Note: the PDK is modified. The flow below ran on ASAP7 with modified .lib files, in which the cells' delays, pin capacitances and power were randomly rescaled. The results are therefore not those of the original ASAP7. The other PDK files (.lef, .gds, wire RC) are unchanged.

`src/rtl/cycle_event_counter_bank.sv`:
```
// Bank of NUM_CH event counters with shared run/halt control, atomic snapshot
// and sticky per-channel overflow flags (wrap or saturate on overflow).
//
// state | meaning
// ARM   | first cycle after reset; no counting; advances to RUN (or HALT on stop)
// RUN   | counting enabled
// HALT  | counts frozen until start
module cycle_event_counter_bank #(
    parameter int WIDTH      = 32,
    parameter int NUM_CH     = 4,
    parameter int SATURATE   = 0,
    parameter int CH0_CYCLES = 1
) (
    input  logic                    clk,
    input  logic                    rst,
    input  logic                    start_i,
    input  logic                    stop_i,
    input  logic                    clear_i,
    input  logic                    snap_i,
    input  logic [NUM_CH-1:0]       ev_i,
    output logic [NUM_CH*WIDTH-1:0] count_o,
    output logic [NUM_CH*WIDTH-1:0] snap_o,
    output logic                    snap_vld_o,
    output logic [NUM_CH-1:0]       ovf_o,
    output logic                    running_o
);

    typedef enum logic [1:0] {ST_ARM, ST_RUN, ST_HALT} state_t;

    localparam logic [WIDTH-1:0] ONE = WIDTH'(1);

    state_t                          state_q, state_d;
    logic                            running_q, running_d;
    logic [NUM_CH-1:0][WIDTH-1:0]    cnt_q, cnt_d;
    logic [NUM_CH-1:0][WIDTH-1:0]    snap_q, snap_d;
    logic                            snap_vld_q, snap_vld_d;
    logic [NUM_CH-1:0]               ovf_q, ovf_d;
    logic [NUM_CH-1:0]               ev_eff;

    always_comb begin
        state_d = state_q;
        case (state_q)
            ST_ARM:  state_d = stop_i ? ST_HALT : ST_RUN;
            ST_RUN:  if (stop_i) state_d = ST_HALT;
            ST_HALT: if (!stop_i && start_i && !clear_i) state_d = ST_RUN;
            default: state_d = ST_ARM;
        endcase
        running_d = (state_d == ST_RUN);
    end

    always_comb begin
        ev_eff = ev_i;
        if (CH0_CYCLES != 0) ev_eff[0] = 1'b1;
    end

    // Clear wins over any increment due in the same cycle.
    always_comb begin
        cnt_d = cnt_q;
        ovf_d = ovf_q;
        if (clear_i) begin
            cnt_d = '0;
            ovf_d = '0;
        end else if (state_q == ST_RUN) begin
            for (int c = 0; c < NUM_CH; c++) begin
                if (ev_eff[c]) begin
                    if (&cnt_q[c]) begin
                        ovf_d[c] = 1'b1;
                        if (SATURATE == 0) cnt_d[c] = '0;
                    end else begin
                        cnt_d[c] = cnt_q[c] + ONE;
                    end
                end
            end
        end
    end

    always_comb begin
        snap_d     = snap_i ? cnt_q : snap_q;
        snap_vld_d = snap_i;
    end

    always_ff @(posedge clk or posedge rst) begin
        if (rst) begin
            state_q    <= ST_ARM;
            running_q  <= 1'b0;
            cnt_q      <= '0;
            snap_q     <= '0;
            snap_vld_q <= 1'b0;
            ovf_q      <= '0;
        end else begin
            state_q    <= state_d;
            running_q  <= running_d;
            cnt_q      <= cnt_d;
            snap_q     <= snap_d;
            snap_vld_q <= snap_vld_d;
            ovf_q      <= ovf_d;
        end
    end

    assign count_o    = cnt_q;
    assign snap_o     = snap_q;
    assign snap_vld_o = snap_vld_q;
    assign ovf_o      = ovf_q;
    assign running_o  = running_q;

endmodule

```
`config.mk`:
```
export PLATFORM = asap7
export DESIGN_NAME = cycle_event_counter_bank
export DESIGN_NICKNAME = d
export VERILOG_FILES = /design/src/rtl/cycle_event_counter_bank.sv
export SDC_FILE = /design/constraint.sdc
export NUM_CORES = 1
export LEC_CHECK = 0
export CAP_MARGIN = 30
export CORE_ASPECT_RATIO = 2
export CORE_MARGIN = 2.5
export CORE_UTILIZATION = 45
export CORNER = TC
export CTS_CLUSTER_DIAMETER = 8
export DETAILED_ROUTE_END_ITERATION = 10
export DONT_BUFFER_PORTS = 1
export MAX_ROUTING_LAYER = M5
export SETUP_SLACK_MARGIN = 5.0
export SYNTH_ARGS = -nofsm -noshare
export SYNTH_HDL_FRONTEND = slang
export SYNTH_SLANG_ARGS = --single-unit
export TC_NLDM_LIB_FILES = /design/modified/asap7sc7p5t_AO_RVT_TT_nldm_211120.lib /design/modified/asap7sc7p5t_INVBUF_RVT_TT_nldm_220122.lib /design/modified/asap7sc7p5t_OA_RVT_TT_nldm_211120.lib /design/modified/asap7sc7p5t_SIMPLE_RVT_TT_nldm_211120.lib /design/modified/asap7sc7p5t_SEQ_RVT_TT_nldm_220123.lib
```
`constraint.sdc`:
```
# times in ps, capacitances in fF
create_clock -name clk -period 820 [get_ports clk]
set_input_delay 164 -clock clk [delete_from_list [all_inputs] [get_ports clk]]
set_output_delay 164 -clock clk [all_outputs]
set_load 2 [all_outputs]
```
`asap7_excerpts/config.mk`:
```
# Some lines of asap7/config.mk
# The design's config.mk overrides what is set with ?=.
export DONT_USE_CELLS          = *x1p*_ASAP7* *xp*_ASAP7*
export DONT_USE_CELLS          += SDF* ICG*
export IO_PLACER_H             ?= M4
export IO_PLACER_V             ?= M5
export MIN_ROUTING_LAYER       ?= M2
export MIN_CLK_ROUTING_LAYER   ?= M4
export MAX_ROUTING_LAYER       ?= M7
```
`asap7_excerpts/tech.lef`:
```
# Some lines of asap7/lef/asap7_tech_1x_201209.lef
LAYER M2
  TYPE ROUTING ;
  DIRECTION HORIZONTAL ;
  WIDTH 0.018 ;
  PITCH 0.045 0.036 ;
END M2
LAYER M3
  TYPE ROUTING ;
  DIRECTION VERTICAL ;
  PITCH 0.036 ;
  WIDTH 0.018 ;
END M3
LAYER M4
  TYPE ROUTING ;
  DIRECTION HORIZONTAL ;
  PITCH 0.048 ;
  WIDTH 0.024 ;
END M4
LAYER M5
  TYPE ROUTING ;
  DIRECTION VERTICAL ;
  PITCH 0.048 ;
  WIDTH 0.024 ;
END M5
LAYER M6
  TYPE ROUTING ;
  DIRECTION HORIZONTAL ;
  PITCH 0.064 ;
  WIDTH 0.032 ;
END M6
LAYER M7
  TYPE ROUTING ;
  DIRECTION VERTICAL ;
  PITCH 0.064 ;
  WIDTH 0.032 ;
  TYPE ROUTING ;
  DIRECTION VERTICAL ;
END M7
# Some lines of asap7/lef/asap7sc7p5t_28_R_1x_220121a.lef
SITE asap7sc7p5t
  CLASS CORE ;
  SIZE 0.054 BY 0.270 ;
END asap7sc7p5t
```
`asap7_excerpts/setRC.tcl`:
```
# Some lines of asap7/setRC.tcl
# Resistance in kohm and capacitance in fF, per um of wire. Final timing uses extracted values instead.
set_layer_rc -layer M2 -resistance 4.62311E-02 -capacitance 1.84542E-01
set_layer_rc -layer M3 -resistance 3.63251E-02 -capacitance 1.53955E-01
set_layer_rc -layer M4 -resistance 2.03083E-02 -capacitance 1.89434E-01
set_layer_rc -layer M5 -resistance 1.93005E-02 -capacitance 1.71593E-01
set_layer_rc -layer M6 -resistance 1.18619E-02 -capacitance 1.76146E-01
set_layer_rc -layer M7 -resistance 1.25311E-02 -capacitance 1.47030E-01
set_wire_rc -signal -resistance 3.23151E-02 -capacitance 1.73323E-01
set_wire_rc -clock -resistance 5.13971E-02 -capacitance 1.44549E-01
```
`asap7_excerpts/modified/cells.lib`:
```
/* modified .lib: these are not the original PDK's values */
/* Excerpt of the modified library that the flow read. It holds, for a selection of cell families,
   the type with the most total area after synthesis of the first run. It also covers part of the
   worst setup path after synthesis of the first run. Delay tables are given for some arcs of that
   path, cut to the rows and columns near its slews and loads. Where several tables fit an arc's
   edges, the slowest sets its delay; tables that set no delay on this path are left out. Further
   tables are examples, with their first few index points only. All files have the units and
   conditions of the first. Everything else is left out. */
/* /design/modified/asap7sc7p5t_AO_RVT_TT_nldm_211120.lib (modified) */
library (asap7sc7p5t_AO_RVT_TT_nldm_211120) {
  delay_model : table_lookup;
  capacitive_load_unit (1,ff);
  leakage_power_unit : "1pW";
  time_unit : "1ps";
  voltage_unit : "1V";
  nom_voltage : 0.7;
  lu_table_template (delay_template_7x7_x1) {
    variable_1 : input_net_transition;
    variable_2 : total_output_net_capacitance;
  }
  cell (AOI21x1_ASAP7_75t_R) {
    area : 0.11664;
    leakage_power () {
      value : 152.351;
    }
    pin (Y) {
      direction : output;
      function : "(!A1 * !B) + (!A2 * !B)";
      timing () {
        related_pin : "A1";
        timing_sense : negative_unate;
        timing_type : combinational;
        cell_rise (delay_template_7x7_x1) {
          index_1 ("5, 10");
          index_2 ("0.36, 0.72, 1.44");
          values ( \
            "5.59231, 6.63815, 8.6477", \
            "6.44592, 7.48184, 9.50341" \
          );
        }
      }
    }
    pin (A1) {
      direction : input;
      capacitance : 1.00127;
    }
    pin (A2) {
      direction : input;
      capacitance : 0.86696;
    }
    pin (B) {
      direction : input;
      capacitance : 1.02093;
    }
  }
}
/* /design/modified/asap7sc7p5t_INVBUF_RVT_TT_nldm_220122.lib (modified) */
library (asap7sc7p5t_INVBUF_RVT_TT_nldm_211120) {
  lu_table_template (delay_template_7x7_x1) {
    variable_1 : input_net_transition;
    variable_2 : total_output_net_capacitance;
  }
  cell (BUFx2_ASAP7_75t_R) {
    area : 0.0729;
    leakage_power () {
      value : 147.34;
    }
    pin (Y) {
      direction : output;
      function : "A";
    }
    pin (A) {
      direction : input;
      capacitance : 0.65182;
    }
  }
  cell (BUFx3_ASAP7_75t_R) {
    area : 0.08748;
    pin (Y) {
      direction : output;
      function : "A";
      timing () {
        related_pin : "A";
        timing_sense : positive_unate;
        timing_type : combinational;
        cell_rise (delay_template_7x7_x1) {
          index_1 ("5, 10, 20");
          index_2 ("2.88, 5.76, 11.52, 23.04");
          values ( \
            "9.93608, 12.3, 16.7105, 25.3191", \
            "10.9217, 13.2842, 17.6997, 26.3021", \
            "12.7515, 15.0982, 19.4663, 28.0718" \
          );
        }
      }
    }
    pin (A) {
      direction : input;
      capacitance : 0.7681;
    }
  }
  cell (INVx1_ASAP7_75t_R) {
    area : 0.04374;
    leakage_power () {
      value : 66.5064;
    }
    pin (Y) {
      direction : output;
      function : "!A";
    }
    pin (A) {
      direction : input;
      capacitance : 0.706718;
    }
  }
  cell (INVx2_ASAP7_75t_R) {
    area : 0.05832;
    pin (Y) {
      direction : output;
      function : "!A";
      timing () {
        related_pin : "A";
        timing_sense : negative_unate;
        timing_type : combinational;
        cell_fall (delay_template_7x7_x1) {
          index_1 ("10, 20, 40");
          index_2 ("1.44, 2.88");
          values ( \
            "5.11681, 6.88756", \
            "6.71656, 9.08418", \
            "8.81986, 12.0923" \
          );
        }
      }
    }
    pin (A) {
      direction : input;
      capacitance : 1.3598;
    }
  }
}
/* /design/modified/asap7sc7p5t_OA_RVT_TT_nldm_211120.lib (modified) */
library (asap7sc7p5t_OA_RVT_TT_nldm_211120) {
  lu_table_template (delay_template_7x7_x1) {
    variable_1 : input_net_transition;
    variable_2 : total_output_net_capacitance;
  }
  power_lut_template (power_template_7x7_x1) {
    variable_1 : input_transition_time;
    variable_2 : total_output_net_capacitance;
  }
  cell (OA21x2_ASAP7_75t_R) {
    area : 0.10206;
    leakage_power () {
      value : 160.04;
    }
    pin (Y) {
      direction : output;
      function : "(A1 * B) + (A2 * B)";
      internal_power () {
        related_pin : "B";
        when : "(!A1 * A2)";
        rise_power (power_template_7x7_x1) {
          index_1 ("5, 10, 20");
          index_2 ("1.44, 2.88");
          values ( \
            "0.236852, 0.248298", \
            "0.231803, 0.242903", \
            "0.226096, 0.231236" \
          );
        }
      }
    }
    pin (A1) {
      direction : input;
      capacitance : 0.571325;
    }
    pin (A2) {
      direction : input;
      capacitance : 0.602438;
    }
    pin (B) {
      direction : input;
      capacitance : 0.589834;
    }
  }
  cell (OA31x2_ASAP7_75t_R) {
    area : 0.2187;
    pin (Y) {
      direction : output;
      function : "(A1 * B1) + (A2 * B1) + (A3 * B1)";
      timing () {
        related_pin : "B1";
        timing_sense : positive_unate;
        timing_type : combinational;
        when : "(A1 * !A2 * !A3)";
        cell_fall (delay_template_7x7_x1) {
          index_1 ("5, 10");
          index_2 ("5.76, 11.52");
          values ( \
            "25.2207, 32.5022", \
            "26.3274, 33.6026" \
          );
        }
      }
    }
    pin (A1) {
      direction : input;
      capacitance : 0.908209;
    }
    pin (A2) {
      direction : input;
      capacitance : 0.912907;
    }
    pin (A3) {
      direction : input;
      capacitance : 1.09555;
    }
    pin (B1) {
      direction : input;
      capacitance : 0.516854;
    }
  }
}
/* /design/modified/asap7sc7p5t_SIMPLE_RVT_TT_nldm_211120.lib (modified) */
library (asap7sc7p5t_SIMPLE_RVT_TT_nldm_211120) {
  lu_table_template (delay_template_7x7_x1) {
    variable_1 : input_net_transition;
    variable_2 : total_output_net_capacitance;
  }
  power_lut_template (power_template_7x7_x1) {
    variable_1 : input_transition_time;
    variable_2 : total_output_net_capacitance;
  }
  cell (AND2x2_ASAP7_75t_R) {
    area : 0.08748;
    pin (Y) {
      direction : output;
      function : "(A * B)";
      timing () {
        related_pin : "B";
        timing_sense : positive_unate;
        timing_type : combinational;
        cell_rise (delay_template_7x7_x1) {
          index_1 ("5, 10, 20");
          index_2 ("1.44, 2.88");
          values ( \
            "12.6018, 14.9498", \
            "13.6773, 16.0208", \
            "15.6586, 17.9848" \
          );
        }
      }
    }
    pin (A) {
      direction : input;
      capacitance : 0.589658;
    }
    pin (B) {
      direction : input;
      capacitance : 0.642113;
    }
  }
  cell (AND3x1_ASAP7_75t_R) {
    area : 0.08748;
    leakage_power () {
      value : 89.6764;
    }
    pin (Y) {
      direction : output;
      function : "(A * B * C)";
    }
    pin (A) {
      direction : input;
      capacitance : 0.719501;
    }
    pin (B) {
      direction : input;
      capacitance : 0.674678;
    }
    pin (C) {
      direction : input;
      capacitance : 0.673794;
    }
  }
  cell (NAND2x1_ASAP7_75t_R) {
    area : 0.08748;
    leakage_power () {
      value : 117.694;
    }
    pin (Y) {
      direction : output;
      function : "(!A) + (!B)";
      timing () {
        related_pin : "A";
        timing_sense : negative_unate;
        timing_type : combinational;
        cell_rise (delay_template_7x7_x1) {
          index_1 ("5, 10");
          index_2 ("0.72, 1.44");
          values ( \
            "9.44316, 12.1406", \
            "11.0042, 13.7901" \
          );
        }
      }
      internal_power () {
        related_pin : "B";
        rise_power (power_template_7x7_x1) {
          index_1 ("5, 10");
          index_2 ("0.72, 1.44");
          values ( \
            "0.178383, 0.185479", \
            "0.171366, 0.176925" \
          );
        }
      }
    }
    pin (A) {
      direction : input;
      capacitance : 1.12881;
    }
    pin (B) {
      direction : input;
      capacitance : 1.12898;
    }
  }
  cell (NOR2x1_ASAP7_75t_R) {
    area : 0.08748;
    leakage_power () {
      value : 77.9597;
    }
    pin (Y) {
      direction : output;
      function : "(!A * !B)";
      timing () {
        related_pin : "A";
        timing_sense : negative_unate;
        timing_type : combinational;
        cell_rise (delay_template_7x7_x1) {
          index_1 ("5, 10");
          index_2 ("0.72, 1.44, 2.88");
          values ( \
            "6.17244, 8.03836, 11.7142", \
            "7.17242, 9.05307, 12.7481" \
          );
        }
      }
    }
    pin (A) {
      direction : input;
      capacitance : 0.911238;
    }
    pin (B) {
      direction : input;
      capacitance : 0.925634;
    }
  }
  cell (OR3x1_ASAP7_75t_R) {
    area : 0.08748;
    pin (Y) {
      direction : output;
      function : "(A) + (B) + (C)";
      timing () {
        related_pin : "A";
        timing_sense : positive_unate;
        timing_type : combinational;
        cell_fall (delay_template_7x7_x1) {
          index_1 ("20, 40");
          index_2 ("0.72, 1.44, 2.88");
          values ( \
            "14.8279, 16.6214, 19.5784", \
            "17.5641, 19.3981, 22.3869" \
          );
        }
      }
    }
    pin (A) {
      direction : input;
      capacitance : 0.692066;
    }
    pin (B) {
      direction : input;
      capacitance : 0.647083;
    }
    pin (C) {
      direction : input;
      capacitance : 0.647417;
    }
  }
  cell (OR4x1_ASAP7_75t_R) {
    area : 0.10206;
    leakage_power () {
      value : 93.2682;
    }
    pin (Y) {
      direction : output;
      function : "(A) + (B) + (C) + (D)";
    }
    pin (A) {
      direction : input;
      capacitance : 0.697525;
    }
    pin (B) {
      direction : input;
      capacitance : 0.64567;
    }
    pin (C) {
      direction : input;
      capacitance : 0.640899;
    }
    pin (D) {
      direction : input;
      capacitance : 0.663661;
    }
  }
  cell (TIEHIx1_ASAP7_75t_R) {
    area : 0.04374;
    leakage_power () {
      value : 0.876833;
    }
    pin (H) {
      direction : output;
      function : "1";
    }
  }
  cell (XNOR2x2_ASAP7_75t_R) {
    area : 0.16038;
    leakage_power () {
      value : 236.537;
    }
    pin (Y) {
      direction : output;
      function : "(A * B) + (!A * !B)";
      timing () {
        related_pin : "B";
        timing_sense : negative_unate;
        timing_type : combinational;
        when : "!A";
        cell_rise (delay_template_7x7_x1) {
          index_1 ("10, 20");
          index_2 ("1.44, 2.88, 5.76");
          values ( \
            "21.1136, 23.4426, 27.7082", \
            "23.2328, 25.5795, 29.8461" \
          );
        }
      }
    }
    pin (A) {
      direction : input;
      capacitance : 1.00183;
    }
    pin (B) {
      direction : input;
      capacitance : 0.968558;
    }
  }
}
/* /design/modified/asap7sc7p5t_SEQ_RVT_TT_nldm_220123.lib (modified) */
library (asap7sc7p5t_SEQ_RVT_TT_nldm_220123) {
  lu_table_template (delay_template_7x7) {
    variable_1 : input_net_transition;
    variable_2 : total_output_net_capacitance;
  }
  power_lut_template (passive_power_template_7x1) {
    variable_1 : input_transition_time;
  }
  cell (DFFASRHQNx1_ASAP7_75t_R) {
    area : 0.37908;
    leakage_power () {
      value : 274.127;
    }
    pin (QN) {
      direction : output;
      function : "IQN";
      timing () {
        related_pin : "CLK";
        timing_sense : non_unate;
        timing_type : rising_edge;
        cell_rise (delay_template_7x7) {
          index_1 ("5, 10");
          index_2 ("0.72, 1.44");
          values ( \
            "32.823, 36.1425", \
            "33.9268, 37.2452" \
          );
        }
      }
    }
    pin (CLK) {
      direction : input;
      capacitance : 0.449012;
      internal_power () {
        when : "(!D * !RESETN * !SETN * !QN)";
        rise_power (passive_power_template_7x1) {
          index_1 ("5, 10");
          values ( \
            "0.242983, 0.240338" \
          );
        }
      }
    }
    pin (D) {
      direction : input;
      capacitance : 0.544829;
    }
    pin (RESETN) {
      direction : input;
      capacitance : 0.717596;
    }
    pin (SETN) {
      direction : input;
      capacitance : 1.04707;
    }
    ff (IQN,IQNN) {
      clear : "!SETN";
      clocked_on : "CLK";
      next_state : "!D";
      preset : "!RESETN";
    }
  }
}
```
# results with the modified .lib
# Word level (Yosys, flattened, before mapping)
# Index checks and enable logic that the tools add are counted.
[word_totals]
ff_bits = 264
input_bits = 10
output_inout_bits = 262
wordCells = 68
[classes]
addsub = 4
n_eq_ne = 3
mux = 22
reduce_logical = 24
[ops]
columns = ["op", "n"]
rows = [
  ["$mux 128", 2],
  ["$mux 32", 7],
  ["$add 32x1->32 const B", 4],
  ["$reduce_and 32->1", 4],
  ["$reduce_bool 2->1", 8],
  ["$reduce_and 3->1", 3],
  ["$mux 4", 2],
  ["$reduce_and 2->1", 4],
  ["$mux 1", 7],
  ["$mux 2", 3],
  ["$pmux 2 s3", 1],
  ["$eq 2x1->1 const B", 2],
  ["$eq 2x2->1 const B", 1],
  ["$logic_and 1x1->1", 2],
  ["$logic_not 1->1", 2],
  ["$logic_not 2->1", 1],
]

# Logic depth before layout (Yosys ltp)
# Gate-level depths: netlist of the first run.
[depth]
word_depth = 6
depth_mapped = 8
ltp_nobuf = 6

# Worst setup path before layout of the first run
# Ideal clock, no wire load.
[synth_path]
kind = "in2reg"
from = "input clear_i"
to = "register cnt_q, in the netlist count_o[94]"
setup_ps = 11.7
arrival_ps = 292.7
required_ps = 808.3
setup_slack_ps = 515.6
path_stages = 8
path_buffers = 2
path_cell_list = "BUFx3 -> INVx2 -> OA31x2 -> OR3x1 -> BUFx2 -> OR3x1 -> XNOR2x2 -> AND2x2"
[synth_via]
elab_chain_cells = 2
elab_cells_between_ends = 4
classes_between = "mux: 1; reduce/logical: 3"
[synth_lines]
columns = ["item", "line", "source"]
rows = [
  ["start, declared", "18", "input logic clear_i,"],
  ["$reduce_bool 2->1 (no source line)", "--", ""],
  ["$reduce_and 2->1 (no source line)", "--", ""],
  ["end signal, assigned", "93", "cnt_q <= cnt_d;"],
  ["end, declared", "34", "logic [NUM_CH-1:0][WIDTH-1:0] cnt_q, cnt_d;"],
]
# Several ways; a longest one is shown, not always the timed one.
# A chain may end at the register's enable or synchronous reset.

# Worst setup path after layout of the first run
[layout_path]
from = "input clear_i"
to = "register cnt_q, in the netlist count_o[59]"
# The elaborated chain is that of the path after synthesis.

# The excerpt's cells in the synthesized netlist of the first run
[synth_cells_by_type]
columns = ["lib_cell", "n", "area_um2"]
rows = [
  ["DFFASRHQNx1", 263, 99.698],
  ["NAND2x1", 154, 13.472],
  ["OA21x2", 130, 13.268],
  ["INVx1", 267, 11.679],
  ["XNOR2x2", 40, 6.415],
  ["OR4x1", 59, 6.022],
  ["AND3x1", 55, 4.811],
  ["OR3x1", 51, 4.461],
  ["AND2x2", 44, 3.849],
  ["BUFx2", 51, 3.718],
  ["NOR2x1", 15, 1.312],
  ["AOI21x1", 7, 0.816],
  ["OA31x2", 3, 0.656],
  ["BUFx3", 3, 0.262],
  ["INVx2", 3, 0.175],
  ["TIEHIx1", 1, 0.044],
  ["other types (16)", 133, 15.644],
  ["total", 1279, 186.303],
]

# Cell delays on the worst setup path before layout of the first run
# Ideal clock, no wire load.
[synth_launch]
kind = "in2reg"
input_arrival_ps = 164.0
[synth_arcs]
columns = ["lib_cell", "pins", "edges", "input_slew_ps", "fanout", "load_cap_fF", "arc_delay_ps", "t_out_ps"]
rows = [
  ["BUFx3", "A->Y", "rise->rise", 0.0, 9, 8.18, 13.2, 177.2],
  ["INVx2", "A->Y", "rise->fall", 15.7, 4, 2.18, 7.1, 184.3],
  ["OA31x2", "B1->Y", "fall->fall", 7.7, 10, 7.17, 27.6, 211.9],
  ["OR3x1", "A->Y", "fall->fall", 21.7, 1, 0.65, 14.9, 226.8],
  ["BUFx2", "A->Y", "fall->fall", 5.8, 9, 6.18, 15.5, 242.3],
  ["OR3x1", "B->Y", "fall->fall", 14.0, 3, 2.50, 18.7, 261.0],
  ["XNOR2x2", "B->Y", "fall->rise", 11.8, 1, 0.64, 20.2, 281.3],
  ["AND2x2", "B->Y", "rise->rise", 6.6, 1, 0.54, 11.5, 292.7],
]
[synth_path_end]
arrival_ps = 292.7
required_ps = 808.3
setup_slack_ps = 515.6

# results with the modified .lib
==> results of run 1 <==
[synth_stat cells (20+ instances only)]
master         n  area share, %
OR2x2         20           0.94
OR3x1         51            2.4
OAI21x1       41            2.6
NAND2x1      154            7.2
XNOR2x2       40            3.4
AND2x2        44            2.1
INVx1        267            6.3
BUFx2         51            2.0
OA21x2       130            7.1
DFFASRHQNx1  263             54
OR4x1         59            3.2
AND3x1        55            2.6
[registers in the layout (all words and copies together), names as in the netlist]
signal / cells
snap_o: 128
ovf_o: 4
snap_vld_o: 1
count_o: 128
state_q: 2
[final cells by class]
cell class | instances | share of cell area [%]
tie | 263 | 5.59
sequential | 263 | 48.4
tap | 210 | 2.98
timing repair buffer | 5 | 0.751
multi-input combinational | 688 | 34.2
clock buffer | 14 | 1.87
clock inverter | 7 | 0.411
inverter | 270 | 5.78
[through the flow]
| step | hold WS (ps) | area (um2) | total power [mW] | setup slack [ps] | std cells |
|---|---|---|---|---|---|
| 6_report | 36.3 | 206 | 0.571 | 454 | 1720 |
| 4_1_cts | 36.4 | 204 | 0.572 | 461 | 1717 |
| 2_1_floorplan | 34.9 | 198 | 0.324 | 156 | 1541 |
| 3_5_place_dp | 36.6 | 200 | 0.323 | 417 | 1696 |
| 5_1_grt | 36.8 | 206 | 0.593 | 452 | 1720 |
| 3_3_place_gp | 36.1 | 200 | 0.323 | 417 | 1696 |
[placed cells by master (no fill, tap or decap), drive strengths merged, types with 2 or more instances in the layout]
cell type and instances:
NOR2 15, INV 276, AOI211 2, XNOR2 52, OR3 52, OA211 12, OA21 130, OA31 3
AND3 58, OR4 66, AND2 46, AO21 8, OR5 18, NAND2 154, TIEHI 263, BUF 19
DFFASRHQN 263, OR2 22, AOI21 7, OAI21 41
[cell families after synthesis]
logic type	synth area share [%]
AO/OA/AOI/OAI	11.9
XOR/XNOR	4.57
buffers and inverters	8.72
flip-flops	53.5
other	0.0235
AND/OR/NAND/NOR	21.3
[metal layers]
metal / part of all wire, % / vias to the layer above / wire length (um) / global-route usage [%]
M1: - / 4200 / - / -
M2: 36 / 6673 / 1540 / 16.3
M3: 47 / 673 / 1990 / 14.6
M4: 15 / 106 / 625 / 4.88
M5: 2.9 / 0 / 122 / 1.55
M6: 0 / 0 / 0 / -
M7: 0 / - / 0 / -
[worst reg2reg max path: stages, from the launching register on]
cell and delay [ps]:
DFFASRHQNx1 52, OR4x1 28, OR4x1 29, OR4x2 33, OR4x1 28, OAI21x1 10, AND3x2 18
[power groups by stage]
stage | Combinational [mW] | Clock [mW] | Sequential [mW]
2_1_floorplan | 0.0771 | 0 | 0.247
3_3_place_gp | 0.0750 | 0 | 0.248
3_5_place_dp | 0.0755 | 0 | 0.248
4_1_cts | 0.0757 | 0.253 | 0.244
5_1_grt | 0.0853 | 0.264 | 0.244
6_report | 0.0798 | 0.248 | 0.243
[path summary, 6_finish.rpt]
check / slack (ps) / depth (start not counted) / to
min reg2reg: 36 / 1 / ovf_o[3]$_DFFE_PP0P_
min in group asynchronous: 120 / 1 / snap_o[93]$_DFFE_PP0P_
max in group asynchronous: 528 / 4 / count_o[117]$_DFFE_PP0P_
max: 454 / 6 / count_o[59]$_DFFE_PP0P_
min: 36 / 1 / ovf_o[3]$_DFFE_PP0P_
max reg2reg: 610 / 6 / count_o[118]$_DFFE_PP0P_
==> results.py, run 1 <==
metrics = {
    "clock_network": {
        "root_buffer": "BUFx8",
        "clk_latency_ps": 48,
        "numClockSinks": 263,
        "ctsHoldBuffers": 0,
        "clk_pin_slew_worst_paths_ps": 15,
        "cts_setup_buffers": 0,
        "cts_buffer_depth": 3,
        "cts_resized": 0,
        "cts_buffers": 13,
        "htree_levels": 1,
        "tritoncts": "built",
    },
    "cells_and_area": {
        "drive_above_1_share_pct": 19.5,
        "nets": 1514,
        "multi_input_area_um2": 70.3,
        "regArea_um2": 99.7,
        "fillerInstances": 2189,
        "n_antenna_cell": 0,
        "final_util_pct": 50.7,
        "area_growth_pct": 10.5,
    },
    "timing": {
        "drv_slew": 0,
        "rsz0062_at_grt": "no",
        "setup_viol": 0,
        "tns_ps": 0,
        "relSlewSlack_pct": 17.3,
        "period_needed_ps": 366,
        "finClkSkew_ps": 5.41,
        "fmax_mhz": 2730,
        "hold_violations": 0,
        "tightestPinTransition_ps": 265,
        "fin_crit_sh_pct": 44.6,
    },
    "pwr": {
        "clkPwrFrac_pct": 43.5,
        "sw_frac_of_total_pct": 33.1,
        "ir_drop_v": 0.00141,
        "comb_power_share_pct": 14.0,
        "power.leakage_nw": 132,
        "p_switching_uw": 189,
        "power.density_nw_per_um2": 2780,
        "seq_power_share_pct": 42.6,
        "p_int_uw": 382,
    },
    "run": {
        "drv_cap": 0,
    },
    "route": {
        "drt_iter0_markers": 283,
        "route.detailed.wl_per_inst_um": 2.49,
        "dr.pass1.iters": 4,
        "antenna_left": 0,
        "vias_per_cell": 6.77,
        "vias": 11700,
        "wl_um": 4280,
        "post-route-drc-count": 0,
    },
    "worst_setup_path": {
        "cp_top_family": "compound AO/OA/AOI/OAI gates",
        "reg2reg_from": "count_o[97]$_DFFE_PP0P_",
        "cp.required_ps": 852,
        "startpoint_type": "input pin",
        "crit_chain": "INVx2 > OA31x2 > OR4x1 > OR4x1 > NAND2x1 > OA211x2",
        "path_buf_inv": 1,
        "cpPeakStageDelay_ps": 57,
        "worstSetupPathType": "input pin to flip-flop",
        "arrival_ps": 397,
        "cp_common_cell": "OR4x1",
        "timing.critical_path.from": "clear_i",
        "path_max_fanout": 66,
        "critPathCaptureType": "flip-flop",
        "slowest_stage": "INVx2",
    },
    "floorplanning": {
        "initial_core_util_pct": 45.9,
        "core-area_um2": 406,
        "die_area_um2": 655,
        "boundaryPins": 272,
        "rows": 105,
        "fp.dieW_um": 19.4,
        "die_h_um": 33.8,
    },
    "synth": {
        "ys_ff_latch": 263,
        "yosysWarnings": 1,
        "synthesis.area_um2": 186,
        "synth-seq-area-share_pct": 53.5,
        "async_flop_share_pct": 100,
        "ys_types": 32,
        "synth_ff_type": "DFFASRHQNx1",
        "synth.avg_cell_area_um2": 0.146,
        "synthCells": 1279,
    },
    "placement": {
        "place_hpwl_um": 3130,
        "port_buffers": 0,
        "globalplace.congestion": 0.576,
    },
    "grt": {
        "grt_pass1_vias": 10600,
        "grt_pass1_wl_um": 6450,
        "overflow": 0,
        "grtUsageTotal_pct": 9.89,
        "grt_max_degree": 258,
    },
    "min_path": {
        "hold_path.class": "flip-flop to flip-flop",
        "min_from": "ovf_o[3]$_DFFE_PP0P_",
    },
    "outcome": {
        "status": "finished clean",
    },
}
Power figures use the tool's default switching activity.
==> run 2, diff against run 1 <==
- clock period: 820 -> 343 ps (I/O delays scaled with it)
# results with the modified .lib
==> run 2 against run 1 <==
  * Global-route usage about the same
  * Core utilization grew 0.072 points
  * Total power increased by 140%
  * Worst setup slack got worse by 340 ps
  * Largest cell class unchanged
==> results.py, run 2 (synthesis gave the netlist of run 1 again) <==
metrics = {
    "outcome": {
        "status": "finished clean",
    },
    "clock_network": {
        "ctsHoldBuffers": 0,
        "clk_pin_slew_worst_paths_ps": 12,
        "clk_latency_ps": 49,
        "cts_resized": 0,
        "numClockSinks": 263,
        "root_buffer": "BUFx8",
        "cts_setup_buffers": 0,
        "tritoncts": "built",
        "htree_levels": 1,
        "cts_buffer_depth": 3,
        "cts_buffers": 13,
    },
    "route": {
        "antenna_left": 0,
        "post-route-drc-count": 0,
        "vias": 11700,
        "wl_m3_um": 1980,
        "wl_m4_um": 628,
        "wl_um": 4310,
        "drt-m2-wl_um": 1580,
        "dr.pass1.iters": 4,
        "route.detailed.wl_per_inst_um": 2.50,
        "drt_iter0_markers": 308,
        "vias_per_cell": 6.80,
    },
    "pwr": {
        "comb_power_share_pct": 14.7,
        "clkPwrFrac_pct": 42.7,
        "power.density_nw_per_um2": 6630,
        "sw_frac_of_total_pct": 33.5,
        "total_power_mw": 1.37,
        "p_int_uw": 909,
        "ir_drop_v": 0.00399,
        "p_switching_uw": 458,
        "seq_power_share_pct": 42.5,
        "power.leakage_nw": 132,
    },
    "cells_and_area": {
        "area_growth_pct": 10.6,
        "drive_above_1_share_pct": 19.7,
        "nets": 1518,
        "layout.cells.non_filler": 1724,
        "final_cell_area_um2": 206,
        "final_cell_mix": "INVx1 (266), DFFASRHQNx1 (263), TIEHIx1 (263), NAND2x1 (154), OA21x2 (130)",
        "layout_commonest_cell": "INVx1",
        "n_antenna_cell": 0,
    },
    "timing": {
        "fin_crit_sh_pct": 65.9,
        "relSlewSlack_pct": 2.28,
        "finClkSkew_ps": 6.69,
        "rsz0062_at_grt": "no",
        "tns_ps": 0,
        "setup_viol": 0,
        "period_needed_ps": 226,
        "drv_slew": 0,
        "fmax_mhz": 4420,
        "tightestPinTransition_ps": 313,
        "setup_slack_ps": 117,
        "hold_violations": 0,
    },
    "grt": {
        "grt_max_degree": 258,
        "grt_pass1_wl_um": 6470,
        "overflow": 0,
        "grt_pass1_vias": 10700,
        "grtUsageTotal_pct": 9.93,
    },
    "floorplanning": {
        "core-area_um2": 406,
        "die_h_um": 33.8,
        "die_area_um2": 655,
        "fp.dieW_um": 19.4,
        "initial_core_util_pct": 45.9,
        "boundaryPins": 272,
        "rows": 105,
    },
    "worst_setup_path": {
        "startpoint_type": "input pin",
        "cp_top_family": "simple AND/OR/NAND/NOR gates",
        "reg2reg_from": "count_o[39]$_DFFE_PP0P_",
        "cpPeakStageDelay_ps": 46,
        "cp-endpoint": "snap_o[125]$_DFFE_PP0P_",
        "reg2regPathDepth": 6,
        "path_buf_inv": 1,
        "cp_num_cells": 3,
        "cp.required_ps": 373,
        "critPathCaptureType": "flip-flop",
        "worstSetupPathType": "input pin to flip-flop",
        "path_max_fanout": 109,
        "timing.critical_path.from": "snap_i",
        "arrival_ps": 256,
        "crit_chain": "BUFx24 > NAND2x1 > OA21x2",
        "r2r-end": "count_o[59]$_DFFE_PP0P_",
        "r2r_setup_slack_ps": 128,
        "slowest_stage": "NAND2x1",
    },
    "placement": {
        "place_inst": 1701,
        "dpl_worst_slack_ps": 95.1,
        "place_hpwl_um": 3190,
        "port_buffers": 0,
        "placed_area_um2": 201,
        "globalplace.congestion": 0.570,
    },
    "run": {
        "drv_cap": 0,
    },
    "min_path": {
        "hold_path.class": "input pin to flip-flop",
    },
}
## run 2: layer usage
metal	global-route usage [%]	vias up	part of all wire (%)
M7	-	-	0
M6	-	0	0
M4	5.02	99	15
M5	1.59	0	2.8
M2	16.4	6717	37
M1	-	4208	-
M3	14.5	707	46
## run 2: layout make-up
type                       instances  area (um2)
timing repair buffer               9        1.95
tie                              263        11.5
clock buffer                      13        3.73
tap                              210        6.12
fill                            2165         200
inverter                         270        11.9
clock inverter                     8       0.831
multi-input combinational        688        70.3
sequential                       263        99.7
## run 2: how the worst min path moves through the flow
stage | startpoint | to | slack, ps | cells past startpoint
2_1_floorplan | ovf_o[0]$_DFFE_PP0P_ | ovf_o[0]$_DFFE_PP0P_ | 35 | 1
3_3_place_gp | ovf_o[2]$_DFFE_PP0P_ | ovf_o[2]$_DFFE_PP0P_ | 36 | 1
3_5_place_dp | ovf_o[3]$_DFFE_PP0P_ | ovf_o[3]$_DFFE_PP0P_ | 37 | 1
4_1_cts | clear_i | count_o[113]$_DFFE_PP0P_ | 22 | 1
5_1_grt | snap_i | snap_vld_o$_DFF_PP0_ | 11 | 0
6_report | snap_i | snap_vld_o$_DFF_PP0_ | 17 | 0
## run 2: through the flow
stage	hold WS, ps	utilization [%]
4_1_cts	21.9	50.6
2_1_floorplan	34.9	-
3_5_place_dp	36.5	49.5
3_3_place_gp	36.2	49.5
5_1_grt	11.2	50.8
6_report	17.1	50.8
## run 2: worst register-to-register path: cells and delay by family (launching register included)
kind | cells | stage delay, ps
compound gates | 1 | 19
flops | 1 | 56
simple gates | 5 | 123
## run 2: power groups by stage
stage	Clock, mW	Combinational, mW	Sequential (mW)
global placement	0	0.183	0.592
floorplan	0	0.184	0.590
detailed placement	0	0.184	0.592
finish	0.584	0.201	0.582
global route	0.621	0.215	0.583
CTS	0.595	0.185	0.583
==> run 3, diff against run 2 <==
- clock period: 343 -> 235 ps (I/O delays scaled with it)
# results with the modified .lib
==> run 3 against run 2 <==
  * Cell count rose by 1.6%
  * Clock-buffer cell count rose by 2
  * Via count rose by 1.7%
  * Final area rose by 0.68%
  * Clock power rose by 47%
  * Register-to-register slack got worse by 99 ps
  * Worst setup slack got worse by 88 ps
  * Global-route usage rose by 0.086 points
  * Largest cell class unchanged
  * Largest power group unchanged
==> results.py, run 3 (synthesis gave the netlist of run 1 again) <==
metrics = {
    "pwr": {
        "total_power_mw": 1.98,
        "power.leakage_nw": 136,
        "power.density_nw_per_um2": 9530,
        "ir_drop_v": 0.00480,
    },
    "route": {
        "vias_per_cell": 6.82,
        "antenna_left": 0,
        "drt_iter0_markers": 315,
        "dr.pass1.iters": 4,
        "wl_um": 4340,
        "vias": 11900,
        "post-route-drc-count": 0,
        "route.detailed.wl_per_inst_um": 2.48,
    },
    "clock_network": {
        "cts_buffers": 13,
        "clk_pin_slew_worst_paths_ps": 16,
        "clk_latency_ps": 48,
        "cts_buffer_depth": 3,
        "htree_levels": 1,
        "root_buffer": "BUFx8",
        "tritoncts": "built",
        "numClockSinks": 263,
    },
    "floorplanning": {
        "die_area_um2": 655,
        "initial_core_util_pct": 45.9,
        "die_h_um": 33.8,
        "core-area_um2": 406,
        "boundaryPins": 272,
        "fp.dieW_um": 19.4,
        "rows": 105,
    },
    "worst_setup_path": {
        "worstSetupPathType": "flip-flop to flip-flop",
        "cp.required_ps": 269,
        "arrival_ps": 240,
        "critPathCaptureType": "flip-flop",
        "path_max_fanout": 9,
        "startpoint_type": "flip-flop",
    },
    "cells_and_area": {
        "area_growth_pct": 11.4,
        "fillerInstances": 2114,
        "final_cell_area_um2": 207,
        "nets": 1545,
        "n_antenna_cell": 0,
        "final_cell_mix": "INVx1 (266), DFFASRHQNx1 (263), TIEHIx1 (263), NAND2x1 (154), OA21x2 (130)",
        "layout_commonest_cell": "INVx1",
        "layout.cells.non_filler": 1751,
        "drive_above_1_share_pct": 21.1,
    },
    "grt": {
        "grtUsageTotal_pct": 10.0,
        "grt_pass1_wl_um": 6520,
        "overflow": 0,
        "grt_pass1_vias": 10600,
        "grt_max_degree": 258,
    },
    "timing": {
        "fin_crit_sh_pct": 87.6,
        "fmax_mhz": 4860,
        "tightestPinTransition_ps": 317,
        "drv_slew": 0,
        "relSlewSlack_pct": 1.09,
        "finClkSkew_ps": 6.11,
        "setup_viol": 0,
        "hold_violations": 0,
        "tns_ps": 0,
        "rsz0062_at_grt": "no",
        "period_needed_ps": 206,
    },
    "placement": {
        "place_hpwl_um": 3280,
        "globalplace.congestion": 0.572,
        "port_buffers": 0,
        "place_inst": 1728,
        "placed_area_um2": 203,
    },
    "outcome": {
        "status": "finished clean",
    },
    "min_path": {
        "hold_path.class": "input pin to flip-flop",
    },
    "run": {
        "drv_cap": 0,
    },
}
## run 3: final timing paths
kind                                                  to               startpoint  cells past startpoint  slack, ps
worst max register to register  count_o[118]$_DFFE_PP0P_  count_o[96]$_DFFE_PP0P_                      6         29
worst min-delay path                ovf_o[0]$_DFFE_PP0P_                  clear_i                      1          3
worst max-delay path            count_o[118]$_DFFE_PP0P_  count_o[96]$_DFFE_PP0P_                      6         29
max in group asynchronous        count_o[25]$_DFFE_PP0P_                      rst                      3        135
min in group asynchronous        snap_o[104]$_DFFE_PP0P_                      rst                      2          3
worst min register to register      ovf_o[3]$_DFFE_PP0P_     ovf_o[3]$_DFFE_PP0P_                      1         36
## run 3: timing repair
action	in CTS	in global routing
endpoints found under the hold margin	3	0
endpoints found under the setup margin	0	0
hold buffers	2	0
gates resized for setup	0	0
setup buffers	0	0
## run 3: layer usage
layer / up-vias / routed length, um / track usage (%)
M7: - / 0 / -
M6: 0 / 0 / -
M5: 0 / 128 / 1.63
M4: 97 / 650 / 4.97
M3: 718 / 2030 / 14.9
M2: 6856 / 1530 / 16.3
M1: 4263 / - / -
## run 3: power breakdown
part           internal, mW  switching [mW]
Combinational         0.104           0.168
Sequential            0.826          0.0208
Clock                 0.402           0.457
## run 3: area by class of cell
type	instances	area [um2]	area share (%)
clock buffers	15	3.88	1.87
clock inverters	6	0.744	0.358
inverters	270	11.9	5.74
multi-input cells	688	70.3	33.9
flip-flops and latches	263	99.7	48.1
well taps	210	6.12	2.95
tie cells	263	11.5	5.54
repair buffers	36	3.30	1.59
## run 3: metrics by stage
step | worst slack [ps] | hold WS, ps | utilization [%]
6_report | 29.1 | 3.13 | 51.1
5_1_grt | 25.3 | 1.25 | 51.1
4_1_cts | 27.6 | 0.667 | 51.1
3_5_place_dp | 30.9 | 36.7 | 50.0
3_3_place_gp | 30.9 | 36.3 | 50.0
2_1_floorplan | 28.1 | 34.9 | -
## run 3: critical path, cell delays in order, from the launching register on
cell and delay (ps):
DFFASRHQNx1 51, OR4x1 26, OR4x1 29, OR4x2 32, OR4x1 26, OAI21x1 9
AND3x2 18
